`config.mk`:
```
export PLATFORM = asap7
export DESIGN_NAME = gnrl_cdc_tx
export DESIGN_NICKNAME = d
export VERILOG_FILES = /design/src/rtl/gnrl_cdc_tx.sv
export SDC_FILE = /design/constraint.sdc
export NUM_CORES = 1
export LEC_CHECK = 0
export ABC_AREA = 1
export BUFFER_PORTS_ARGS = -buffer_cell BUFx2_ASAP7_75t_R
export CAP_MARGIN = 20
export CORE_ASPECT_RATIO = 0.7
export CORE_MARGIN = 1
export CORE_UTILIZATION = 35
export CORNER = WC
export CTS_BUF_LIST = BUFx8_ASAP7_75t_R BUFx16f_ASAP7_75t_R
export DETAILED_ROUTE_END_ITERATION = 10
export RECOVER_POWER = 100
export REMOVE_ABC_BUFFERS = 1
export SETUP_SLACK_MARGIN = 5.0
export SKIP_CTS_REPAIR_TIMING = 1
export SLEW_MARGIN = 20
export SYNTH_ARGS = -nofsm -noshare
export SYNTH_HDL_FRONTEND = slang
export SYNTH_SLANG_ARGS = --single-unit
```
`constraint.sdc`:
```
# times in ps, capacitances in fF
create_clock -name i_clk -period 330 [get_ports i_clk]
set_input_delay 66 -clock i_clk [delete_from_list [all_inputs] [get_ports i_clk]]
set_output_delay 66 -clock i_clk [all_outputs]
set_load 1 [all_outputs]
```
`src/rtl/gnrl_cdc_tx.sv`:
```
// Source-side transmitter for a four-phase req/ack clock-domain crossing.
// Holds one word on o_data while o_req is high, then waits for the synchronized ack to rise and fall.
module gnrl_cdc_tx #(
  parameter int unsigned   DW            = 8,
  parameter logic [DW-1:0] DEF_VAL       = '0,
  parameter int unsigned   SYNC_PIPE_NUM = 2,
  parameter int unsigned   TMO_CYC       = 1024
) (
  input  logic          i_clk,
  input  logic          i_rst_n,
  input  logic          i_vld,
  input  logic [DW-1:0] i_data,
  output logic          o_rdy,
  output logic          o_req,
  output logic [DW-1:0] o_data,
  input  logic          i_ack,
  output logic          o_done,
  output logic          o_tmo
);

  localparam int unsigned CW      = (TMO_CYC > 0) ? $clog2(TMO_CYC + 1) : 1;
  localparam logic [CW-1:0] TMO_LIM = CW'(TMO_CYC);

  typedef enum logic [1:0] {
    IDLE,
    REQ,
    REL
  } state_t;

  state_t                   state;
  state_t                   state_d;
  logic [SYNC_PIPE_NUM-1:0] sync_q;
  logic                     ack_s;
  logic                     req_d;
  logic                     done_d;
  logic                     tmo_d;
  logic [DW-1:0]            data_d;
  logic [CW-1:0]            cnt;
  logic [CW-1:0]            cnt_d;

  // Ack synchronizer; the FSM only ever looks at the last stage.
  always_ff @(posedge i_clk) begin
    if (!i_rst_n) begin
      sync_q <= '0;
    end else begin
      sync_q <= {sync_q[SYNC_PIPE_NUM-2:0], i_ack};
    end
  end

  assign ack_s = sync_q[SYNC_PIPE_NUM-1];

  // A stale ack (e.g. still high after a reset) must fall before a new word is taken.
  assign o_rdy = (state == IDLE) & ~ack_s;

  always_ff @(posedge i_clk) begin
    if (!i_rst_n) begin
      state  <= IDLE;
      o_req  <= 1'b0;
      o_data <= DEF_VAL;
      o_done <= 1'b0;
      o_tmo  <= 1'b0;
      cnt    <= '0;
    end else begin
      state  <= state_d;
      o_req  <= req_d;
      o_data <= data_d;
      o_done <= done_d;
      o_tmo  <= tmo_d;
      cnt    <= cnt_d;
    end
  end

  always_comb begin
    state_d = state;
    req_d   = o_req;
    data_d  = o_data;
    done_d  = 1'b0;
    tmo_d   = o_tmo;
    cnt_d   = cnt;
    unique case (state)
      IDLE: begin
        if (i_vld && o_rdy) begin
          data_d  = i_data;
          req_d   = 1'b1;
          cnt_d   = '0;
          state_d = REQ;
        end
      end
      REQ: begin
        if (ack_s) begin
          req_d   = 1'b0;
          done_d  = 1'b1;
          state_d = REL;
        end else if (TMO_CYC != 0) begin
          // Watchdog only flags; the transfer keeps waiting for ack.
          if (cnt != TMO_LIM) begin
            cnt_d = cnt + CW'(1);
          end
          if (cnt_d == TMO_LIM) begin
            tmo_d = 1'b1;
          end
        end
      end
      REL: begin
        if (!ack_s) begin
          state_d = IDLE;
        end
      end
      default: begin
        state_d = IDLE;
      end
    endcase
  end

endmodule

```
### Yosys cells after proc, flatten, opt, wreduce, memory -nomap -nowiden

Index checks and enable logic that the tools add are counted.
W data, S select, Z words.

| storage, ports and cells | value |
|---|---|
| bits in registers | 26 |
| bits of input ports | 12 |
| output and inout port bits | 12 |
| word-level logic and storage cells | 41 |

| cells by class | value |
|---|---|
| add/subtract/negate cells | 1 |
| equal/unequal tests | 8 |
| muxes and demuxes | 14 |
| bitwise logic cells | 2 |
| reductions and logical operators | 9 |

Operator list:

| cell | count |
|---|---|
| $mux W11 | 5 |
| $pmux W11 S2 | 1 |
| $reduce_and A3 Y1 | 4 |
| $add A11 B1 Y11 const B | 1 |
| $eq A11 B11 Y1 const B | 1 |
| $ne A11 B11 Y1 const B | 1 |
| $mux W2 | 3 |
| $ne A2 B2 Y1 const B | 3 |
| $pmux W2 S3 | 1 |
| $reduce_and A2 Y1 | 2 |
| $mux W1 | 3 |
| $eq A2 B1 Y1 const B | 1 |
| $eq A2 B2 Y1 const B | 1 |
| $logic_not A2 Y1 | 1 |
| $ne A2 B1 Y1 const B | 1 |
| $pmux W1 S2 | 1 |
| $reduce_bool A2 Y1 | 1 |
| $and A1 B1 Y1 | 1 |
| $logic_and A1 B1 Y1 | 1 |
| $not A1 Y1 | 1 |

### Depth between registers and ports, before layout

Gate-level depths: netlist (run 1).

| depth | value |
|---|---|
| word-level depth | 6 |
| mapped depth | 10 |
| mapped depth without buffers | 9 |

### Worst setup path before layout (run 1)

OpenSTA, ideal clock, no wires.

| timing | value |
|---|---|
| path kind | register -> register |
| from | register state[0] |
| to | register cnt[1] |
| library setup time | 26.8 ps |
| data arrival time | 358.1 ps |
| required time | 303.2 ps |
| setup slack | -54.9 ps |
| cell stages (with the launch flop) | 10 |
| buffers on the path | 2 |
| period minus slack after synthesis | 384.9 ps |
| cell sequence | DFFHQNx1 -> INVx3 -> NAND3x2 -> INVx3 -> AO21x1 -> BUFx6f -> INVx4 -> AO21x1 -> OA211x2 -> BUFx6f |

| between the ends | value |
|---|---|
| cells in the longest elaborated chain, start to end | 5 |
| elaborated cells on any way between the ends | 9 |
| classes of those cells | eq/ne: 3; mux: 1; bitwise: 1; reduce/logical: 4 |

Ends and longest elaborated chain:

| what | line | source |
|---|---|---|
| from (decl) | 30 | `state_t state;` |
| from (signal assigned) | 64 | `state <= state_d;` |
| $logic_not A2 Y1 | 53, 80 |  |
| $and A1 B1 Y1 | 53 | `assign o_rdy = (state == IDLE) & ~ack_s;` |
| $logic_and A1 B1 Y1 | 82 | `if (i_vld && o_rdy) begin` |
| $ne A2 B1 Y1 (no source line) | n/a |  |
| $reduce_and A3 Y1 (no source line) | n/a |  |
| to (signal assigned) | 69 | `cnt <= cnt_d;` |
| to (decl) | 38 | `logic [CW-1:0] cnt;` |

Several ways; a longest one is shown, not always the timed one.
A chain may end at the register's enable or synchronous reset.

### Worst setup path in the final report (run 1)

| timing | value |
|---|---|
| from | register state[0] |
| to | output port o_rdy |

| between the ends | value |
|---|---|
| cells in the longest elaborated chain, start to end | 2 |

Ends and longest elaborated chain:

| what | line | source |
|---|---|---|
| $logic_not A2 Y1 | 53 |  |
| $and A1 B1 Y1 | 53 |  |
| to (decl) | 13 | `output logic o_rdy,` |

No other way between the ends.

==> impl_metrics.tcl, run 1 <==
set metrics [dict create \
    min_path_type "in2reg" \
    drt_iter0_markers 15 \
    place.gp.congestion 0.507 \
    routed_wirelength_um 381 \
    tritoncts "done" \
    die_w_um 11.2 \
    status "complete, but fails checks" \
    violations "setup timing" \
    grt_first_pass_wirelength_um 624 \
    powerDensity_mw_per_mm2 6060 \
    grt_pass1_vias 1377 \
    ir_drop_v 0.00251 \
    worstPathRequired_ps 264 \
    drtPass1Iterations 3 \
    fin_ws_ps -32.6 \
    min_period_ps 363 \
    dieArea_sq_um 94.1 \
    cts_buffer_depth 2 \
    syn_area_sq_um 20.6 \
    synthTopCellsByCount "26 x DFFHQNx1, 25 x INVx1, 17 x OA21x2" \
    wl_per_cell_um 1.49 \
    cp_num_buf_inv 2 \
    io_pins 24 \
    cts.sinks 26 \
    async_flop_share 0 \
    period_share 1.10 \
    num_rows 23 \
    critical_path_arrival_ps 297 \
    vias 1432 \
    cpLargestDelayFamily "flip-flops" \
    cpMaxStageDelayCell "DFFHQNx1" \
    tightest_slew_ps 104 \
    drive_gt1_frac 0.507 \
    antennaDiodeCount 0 \
    synth_most_common_cell "DFFHQNx1" \
    yosysWarnings 1 \
    finalNetCount 223 \
    p_leak_nw 359 \
    rsz0062_at_grt "yes" \
    syn_avg_cell_area_sq_um 0.132 \
    synth_cell_types 28 \
    final_util 0.467 \
    synth_top_flop_cell "DFFHQNx1" \
    critPathLaunchType "flop" \
    power_mw 0.160 \
    yosys.area.top_type "DFFHQNx1" \
    numCtsBuffers 3 \
    end_kind "output port" \
    path_max_fanout 3 \
    fmax_mhz 2760 \
    avgViaCountPerCell 5.62 \
    synthTopCellsByArea "DFFHQNx1 37%, OA21x2 8.4%, NOR2x1 5.5%, INVx1 5.3%, AND2x2 4.7%" \
    root_buffer "BUFx8" \
    cp_cell_sequence "NAND2x1, NOR2x2, BUFx3, BUFx6f" \
    maxCapViolations 0 \
    grt.overflow.total 0 \
    crit_type "reg2out" \
    start_util 0.364 \
    setup_viol 9 \
    track_usage 0.0530 \
    die_h_um 8.42 \
    grt_max_degree 16 \
    clkSlewWorstSetupHoldPaths_ps 25 \
    ys_seq_area_frac 0.367 \
    htreeDepth 1 \
    fin_skew_ps 2.69 \
    place_ws_ps -27.5 \
    remaining_drc_errors 0 \
    dpl.hpwl_um 311 \
    area_growth_pct 28.3 \
    hold_violations 0 \
    synth_seq_cells 26 \
    clk-insertion-delay-late_ps 65 \
    coreArea_sq_um 56.7 \
    slowest_delay_ps 103 \
    relSlewSlack 0.675 \
    holdWs_ps 29.2 \
    io_buffers 23 \
    slew_violations 0 \
    yosysTopAreaCellShare 0.367 \
    final_antenna_net_count 0 \
    synthCells 156 \
]
sequential cells by signal, summed over array words and instances, names as in the netlist:
name	cells
cnt	11
o_data	8
o_done	1
o_req	1
o_tmo	1
state	2
sync_q	2
cells in the final DEF (no fill, tap or decap), types with 4 or more instances in the layout:
master,n
AND2x2,11
AOI21x1,5
BUFx2,39
BUFx3,11
BUFx6f,4
DFFHQNx1,26
INVx1,22
NAND2x1,11
NAND3x1,5
NOR2x1,13
OA21x2,17
OAI21x1,6
cells by family after synthesis:
family	after synthesis	synth area share
AND/OR/NAND/NOR	51	0.276
AO/OA/AOI/OAI	40	0.220
buffers and inverters	34	0.0968
flip-flops	26	0.367
XOR/XNOR	5	0.0396
metrics by stage:
step | cells | TNS [ps] | cell area, sq um
final | 255 | -87.6 | 26.5
after global routing | 255 | -205 | 26.5
after CTS | 253 | -200 | 26.0
after detailed placement | 250 | -200 | 25.4
after global placement | 250 | -122 | 25.4
after floorplan | 151 | -529 | 20.0
layout make-up:
type / instances / area, sq um
Sequential cell: 26 / 7.58
Timing Repair Buffer: 55 / 4.51
Inverter: 29 / 1.46
Tap cell: 46 / 1.34
Multi-Input combinational cell: 96 / 11.1
Clock buffer: 3 / 0.525
Fill cell: 285 / 30.2
layer usage:
metal  global-route usage  routed length, um  share of wire
M4                 0.0146                 22          0.058
M5                 0.0252                 23          0.060
M2                  0.123                166           0.44
M6                      0                  0              0
M7                      0                  0              0
M3                 0.0973                169           0.44
final timing paths:
check / depth (start not counted) / startpoint / slack (ps) / end
worst max-delay path: 4 / state[0] / -33 / o_rdy
worst min register to register: 1 / sync_q[0] / 74 / sync_q[1]
worst min-delay path: 2 / i_ack / 29 / sync_q[0]
worst max register to register: 9 / cnt[0] / -23 / o_tmo
report_power, final:
part | switching, mW | internal [mW] | total [mW]
combinational | 0.0168 | 0.0176 | 0.0347
sequential | 0.00193 | 0.0782 | 0.0802
clock | 0.0212 | 0.0243 | 0.0456
total | 0.0400 | 0.120 | 0.160
(Power assumes the default switching activity.)
==> inputs of run 2 (changes only) <==
CAP_MARGIN = 40   (was 20)
CORE_UTILIZATION = 51   (was 35)
PLACE_DENSITY = 0.77   (was unset)
==> run 2 against run 1 <==
The run still ends with setup timing unresolved. First-iteration DRC count fell by 60%. Wire length is 0.52% higher. Final cell count fell by 0.39%. Worst setup slack better by 3.1 ps. Via count increased by 3.3%. Critical path depth is 4 higher. Fmax is 0.87% higher. Combinational power up 6%. Largest cell class unchanged.
==> impl_metrics.tcl, run 2 (same netlist as run 1, synthesis figures left out) <==
set metrics [dict create \
    root_buffer "BUFx8" \
    grt_first_pass_wirelength_um 626 \
    layout_commonest_cell "BUFx2" \
    pwr-share-clk 0.317 \
    remaining_drc_errors 0 \
    largest_register_ffs 11 \
    ir_drop_v 0.00244 \
    clk-insertion-delay-late_ps 66 \
    dpl.hpwl_um 296 \
    min_path_type "in2reg" \
    worstPathRequired_ps 387 \
    critPathLaunchType "flop" \
    status "complete, but fails checks" \
    finalNonFillerCells 254 \
    regArea_sq_um 7.58 \
    dp.cells 243 \
    grt_pass1_vias 1412 \
    setup_viol 12 \
    io_pins 24 \
    layout_common_cells "51 x BUFx2, 26 x DFFHQNx1, 24 x INVx1" \
    drtPass1Iterations 2 \
    maxCapViolations 0 \
    final_util 0.691 \
    crit_type "reg2reg" \
    final_antenna_net_count 0 \
    place_ws_ps -26.3 \
    wl_per_cell_um 1.51 \
    drt_iter0_markers 6 \
    p_sw_frac 0.243 \
    vias 1479 \
    cp_cell_sequence "NOR2x2, NAND3x2, BUFx2, NAND2x1, NAND3x1, NOR2x1, NAND3x1, AOI21x1" \
    place.gp.congestion 0.512 \
    cpMostUsedCell "NAND3x1" \
    seqPwrFrac 0.468 \
    cp_num_buf_inv 1 \
    p_int_mw 0.129 \
    p_sw_mw 0.0415 \
    area_growth_pct 29.8 \
    routed_wirelength_um 383 \
    fmax_mhz 2780 \
    drive_gt1_frac 0.523 \
    p_leak_nw 369 \
    fin_tns_setup_ps -188 \
    cts_buffer_depth 2 \
    coreArea_sq_um 38.8 \
    powerDensity_mw_per_mm2 6380 \
    slowest_delay_ps 95 \
    hold_start "i_ack" \
    avgViaCountPerCell 5.82 \
    track_usage 0.0717 \
    top_regs "cnt: 11 flops, o_data: 8 flops" \
    min_period_ps 359 \
    tritoncts "done" \
    numCtsBuffers 3 \
    antennaDiodeCount 0 \
    multi_input_area_sq_um 11.1 \
    fin_ws_ps -29.4 \
    cpMaxStageDelayCell "DFFHQNx1" \
    tightest_slew_ps 108 \
    grt_max_degree 16 \
    cpLargestDelayFamily "simple AND/OR/NAND/NOR gates" \
    period_share 1.09 \
    hold_violations 0 \
    htreeDepth 1 \
    die_w_um 9.60 \
    io_buffers 23 \
    cts.sinks 26 \
    rsz0062_at_grt "yes" \
    finalNetCount 229 \
    clkSlewWorstSetupHoldPaths_ps 27 \
    fin_skew_ps 3.85 \
    num_rows 19 \
    die_h_um 7.32 \
    r2r-start "cnt[0]" \
    start_util 0.532 \
    fill_cells 193 \
    slew_violations 0 \
    path_max_fanout 5 \
    comb_power_share 0.215 \
    critical_path_arrival_ps 417 \
    end_kind "flop" \
    relSlewSlack 0.664 \
    crit_start "cnt[0]" \
    largest-register "cnt" \
    violations "setup timing" \
    grt.overflow.total 0 \
    dieArea_sq_um 70.3 \
]
## run 2: changes by cell type in the layout (fill, tap and decap cells not counted), moves of 2 or more
| cell | delta |
|---|---|
| BUFx2 | +12 |
| INVx1 | +2 |
| INVx2 | -2 |
| BUFx3 | -5 |
## run 2: path summary, 6_finish.rpt
path | to | slack [ps] | cells after the start
setup / recovery | o_tmo | -29 | 8
hold reg to reg | sync_q[1] | 74 | 1
setup reg to reg | o_tmo | -29 | 8
hold / removal | sync_q[0] | 28 | 2
## run 2: layout make-up
type | count | share of cell area
Sequential cell | 26 | 0.283
Inverter | 29 | 0.0533
Tap cell | 38 | 0.0414
Multi-Input combinational cell | 96 | 0.416
Timing Repair Buffer | 61 | 0.180
Clock buffer | 4 | 0.0261
## run 2: worst reg2reg max path, stage delays in order (launching register included)
cell and delay, ps:
DFFHQNx1 95, NOR2x2 37, NAND3x2 45, BUFx2 43
NAND2x1 22, NAND3x1 37, NOR2x1 30, NAND3x1 25
AOI21x1 17
## run 2: through the flow
step           instance area, sq um  total power, mW  hold WS [ps]
3_3_place_gp                   25.3            0.116          74.3
6_report                       26.8            0.171          27.8
4_1_cts                        26.0            0.169          28.0
5_1_grt                        26.8            0.175          26.2
2_1_floorplan                  20.0            0.103          70.9
3_5_place_dp                   25.3            0.117          74.2
## run 2: layer usage
metal / routed length, um / GRT usage / share of wire / vias to the layer above
M5: 15 / 0.0207 / 0.039 / 0
M7: 0 / 0 / 0 / -
M1: - / - / - / 613
M6: 0 / 0 / 0 / 0
M2: 147 / 0.156 / 0.38 / 774
M3: 193 / 0.149 / 0.50 / 71
M4: 26 / 0.0244 / 0.068 / 21
## run 2: power by group through the flow
stage	registers, mW	logic [mW]	clock network (mW)
final	0.0799	0.0367	0.0542
after global routing	0.0800	0.0384	0.0569
after floorplan	0.0832	0.0200	0
after global placement	0.0826	0.0336	0
after detailed placement	0.0827	0.0340	0
after CTS	0.0802	0.0343	0.0547
==> inputs of run 3 (changes only) <==
CORE_UTILIZATION = 45   (was 51)
PLACE_DENSITY = 0.69   (was 0.77)
==> run 3 against run 2 <==
First-iteration DRC count increased by 17%. Sequential power about the same. Critical path type unchanged. Hold slack improved by 0.50 ps. Cell area decreased by 2.1%. Sequential share of layout area increased by 0.61 points. Fmax decreased by 0.18%. Clock power about the same. Largest power group unchanged. Critical endpoint unchanged. Utilization decreased by 8.7 points. The flow still finishes with violations (setup timing). Combinational power decreased by 4%. Worst setup slack got worse by 0.65 ps. Sequential cell count unchanged.
==> impl_metrics.tcl, run 3 (same netlist as run 1, synthesis figures left out) <==
set metrics [dict create \
    root_buffer "BUFx8" \
    track_usage 0.0624 \
    p_sw_frac 0.242 \
    avgViaCountPerCell 5.67 \
    drive_gt1_frac 0.498 \
    layout_commonest_cell "BUFx2" \
    dr_wl_m3_um 182 \
    wl_m4_um 21 \
    grt.overflow.total 0 \
    hold_violations 0 \
    place_ws_ps -32.6 \
    finalNetCount 224 \
    tritoncts "done" \
    routed_wirelength_um 371 \
    dpl.hpwl_um 303 \
    area_growth_pct 27.1 \
    rsz0062_at_grt "yes" \
    remaining_drc_errors 0 \
    maxCapViolations 0 \
    ir_drop_v 0.00243 \
    htreeDepth 1 \
    comb_power_share 0.207 \
    vias 1422 \
    dp.cells 241 \
    holdWs_ps 28.3 \
    fin_ws_ps -30.1 \
    layout_common_cells "49 x BUFx2, 26 x DFFHQNx1, 25 x INVx1" \
    r2r-start "cnt[0]" \
    violations "setup timing" \
    place.gp.congestion 0.536 \
    dieArea_sq_um 77.3 \
    p_sw_mw 0.0410 \
    crit_type "reg2reg" \
    critical_path_arrival_ps 418 \
    status "complete, but fails checks" \
    die_w_um 10.1 \
    final_util 0.603 \
    cts_buffer_depth 2 \
    io_pins 24 \
    antennaDiodeCount 0 \
    path_max_fanout 5 \
    reg2reg_depth 8 \
    wl_per_cell_um 1.48 \
    slew_violations 0 \
    seqPwrFrac 0.472 \
    fmax_mhz 2780 \
    clk-insertion-delay-late_ps 65 \
    fin_skew_ps 3.01 \
    r2r_end "o_tmo" \
    relSlewSlack 0.664 \
    end_kind "flop" \
    holdPathStages 2 \
    tightest_slew_ps 107 \
    grt_max_degree 16 \
    pwr-share-clk 0.321 \
    grt_pass1_vias 1413 \
    drtPass1Iterations 2 \
    final_antenna_net_count 0 \
    setup_viol 13 \
    crit_end "o_tmo" \
    drt_iter0_markers 7 \
    largest-register "cnt" \
    finalNonFillerCells 251 \
    coreArea_sq_um 43.4 \
    crit_start "cnt[0]" \
    die_h_um 7.66 \
    r2r_setup_slack_ps -30 \
    placed_area_sq_um 25.0 \
    p_leak_nw 353 \
    num_rows 20 \
    start_util 0.475 \
    min_path_type "in2reg" \
    clkSlewWorstSetupHoldPaths_ps 27 \
    cts.sinks 26 \
    numCtsBuffers 3 \
    worstPathRequired_ps 388 \
    top_regs "cnt: 11 flops, o_data: 8 flops" \
    powerDensity_mw_per_mm2 6470 \
    wl_m2_um 147 \
    fin_area_sq_um 26.2 \
    p_int_mw 0.128 \
    io_buffers 23 \
    critPathLaunchType "flop" \
    fill_cells 252 \
    min_period_ps 360 \
    period_share 1.09 \
    largest_register_ffs 11 \
    grt_first_pass_wirelength_um 604 \
]
[run 3: how the worst min path moves through the flow]
stage | from | end | slack, ps
final | i_ack | sync_q[0] | 28
after global routing | i_ack | sync_q[0] | 28
after CTS | i_ack | sync_q[0] | 28
after detailed placement | sync_q[0] | sync_q[1] | 76
after global placement | sync_q[0] | sync_q[1] | 75
after floorplan | i_rst_n | o_done | 71
[run 3: routing by layer]
| layer | GRT usage | vias up | part of all wire |
|---|---|---|---|
| M7 | 0 | - | 0 |
| M1 | - | 604 | - |
| M6 | 0 | 0 | 0 |
| M3 | 0.125 | 64 | 0.49 |
| M2 | 0.133 | 730 | 0.40 |
| M4 | 0.0219 | 24 | 0.057 |
| M5 | 0.0258 | 0 | 0.051 |
[run 3: cell type report]
class	instances	area, sq um	share of cell area
tap	40	1.17	0.0445
multi-input combinational	96	11.0	0.419
sequential	26	7.58	0.289
clock buffer	4	0.700	0.0267
inverter	29	1.41	0.0539
timing repair buffer	56	4.36	0.166
[run 3: power by group through the flow]
stage               combinational, mW  clock [mW]  sequential [mW]
floorplan                      0.0200           0           0.0832
global placement               0.0331           0           0.0827
detailed placement             0.0335           0           0.0828
CTS                            0.0336      0.0551           0.0803
global route                   0.0369      0.0570           0.0801
finish                         0.0351      0.0544           0.0800
[run 3: through the flow]
| step | setup TNS [ps] | total power [mW] |
|---|---|---|
| finish | -285 | 0.170 |
| global route | -422 | 0.174 |
| CTS | -262 | 0.169 |
| detailed placement | -238 | 0.116 |
| global placement | -121 | 0.116 |
| floorplan | -529 | 0.103 |
[run 3: critical path, stage by stage, from the launching register on]
cell	delay, ps
DFFHQNx1	95
NOR2x2	39
NAND3x2	45
NOR3x1	37
BUFx3	38
NAND3x1	18
NAND2x1	28
NAND3x1	33
AOI21x1	18
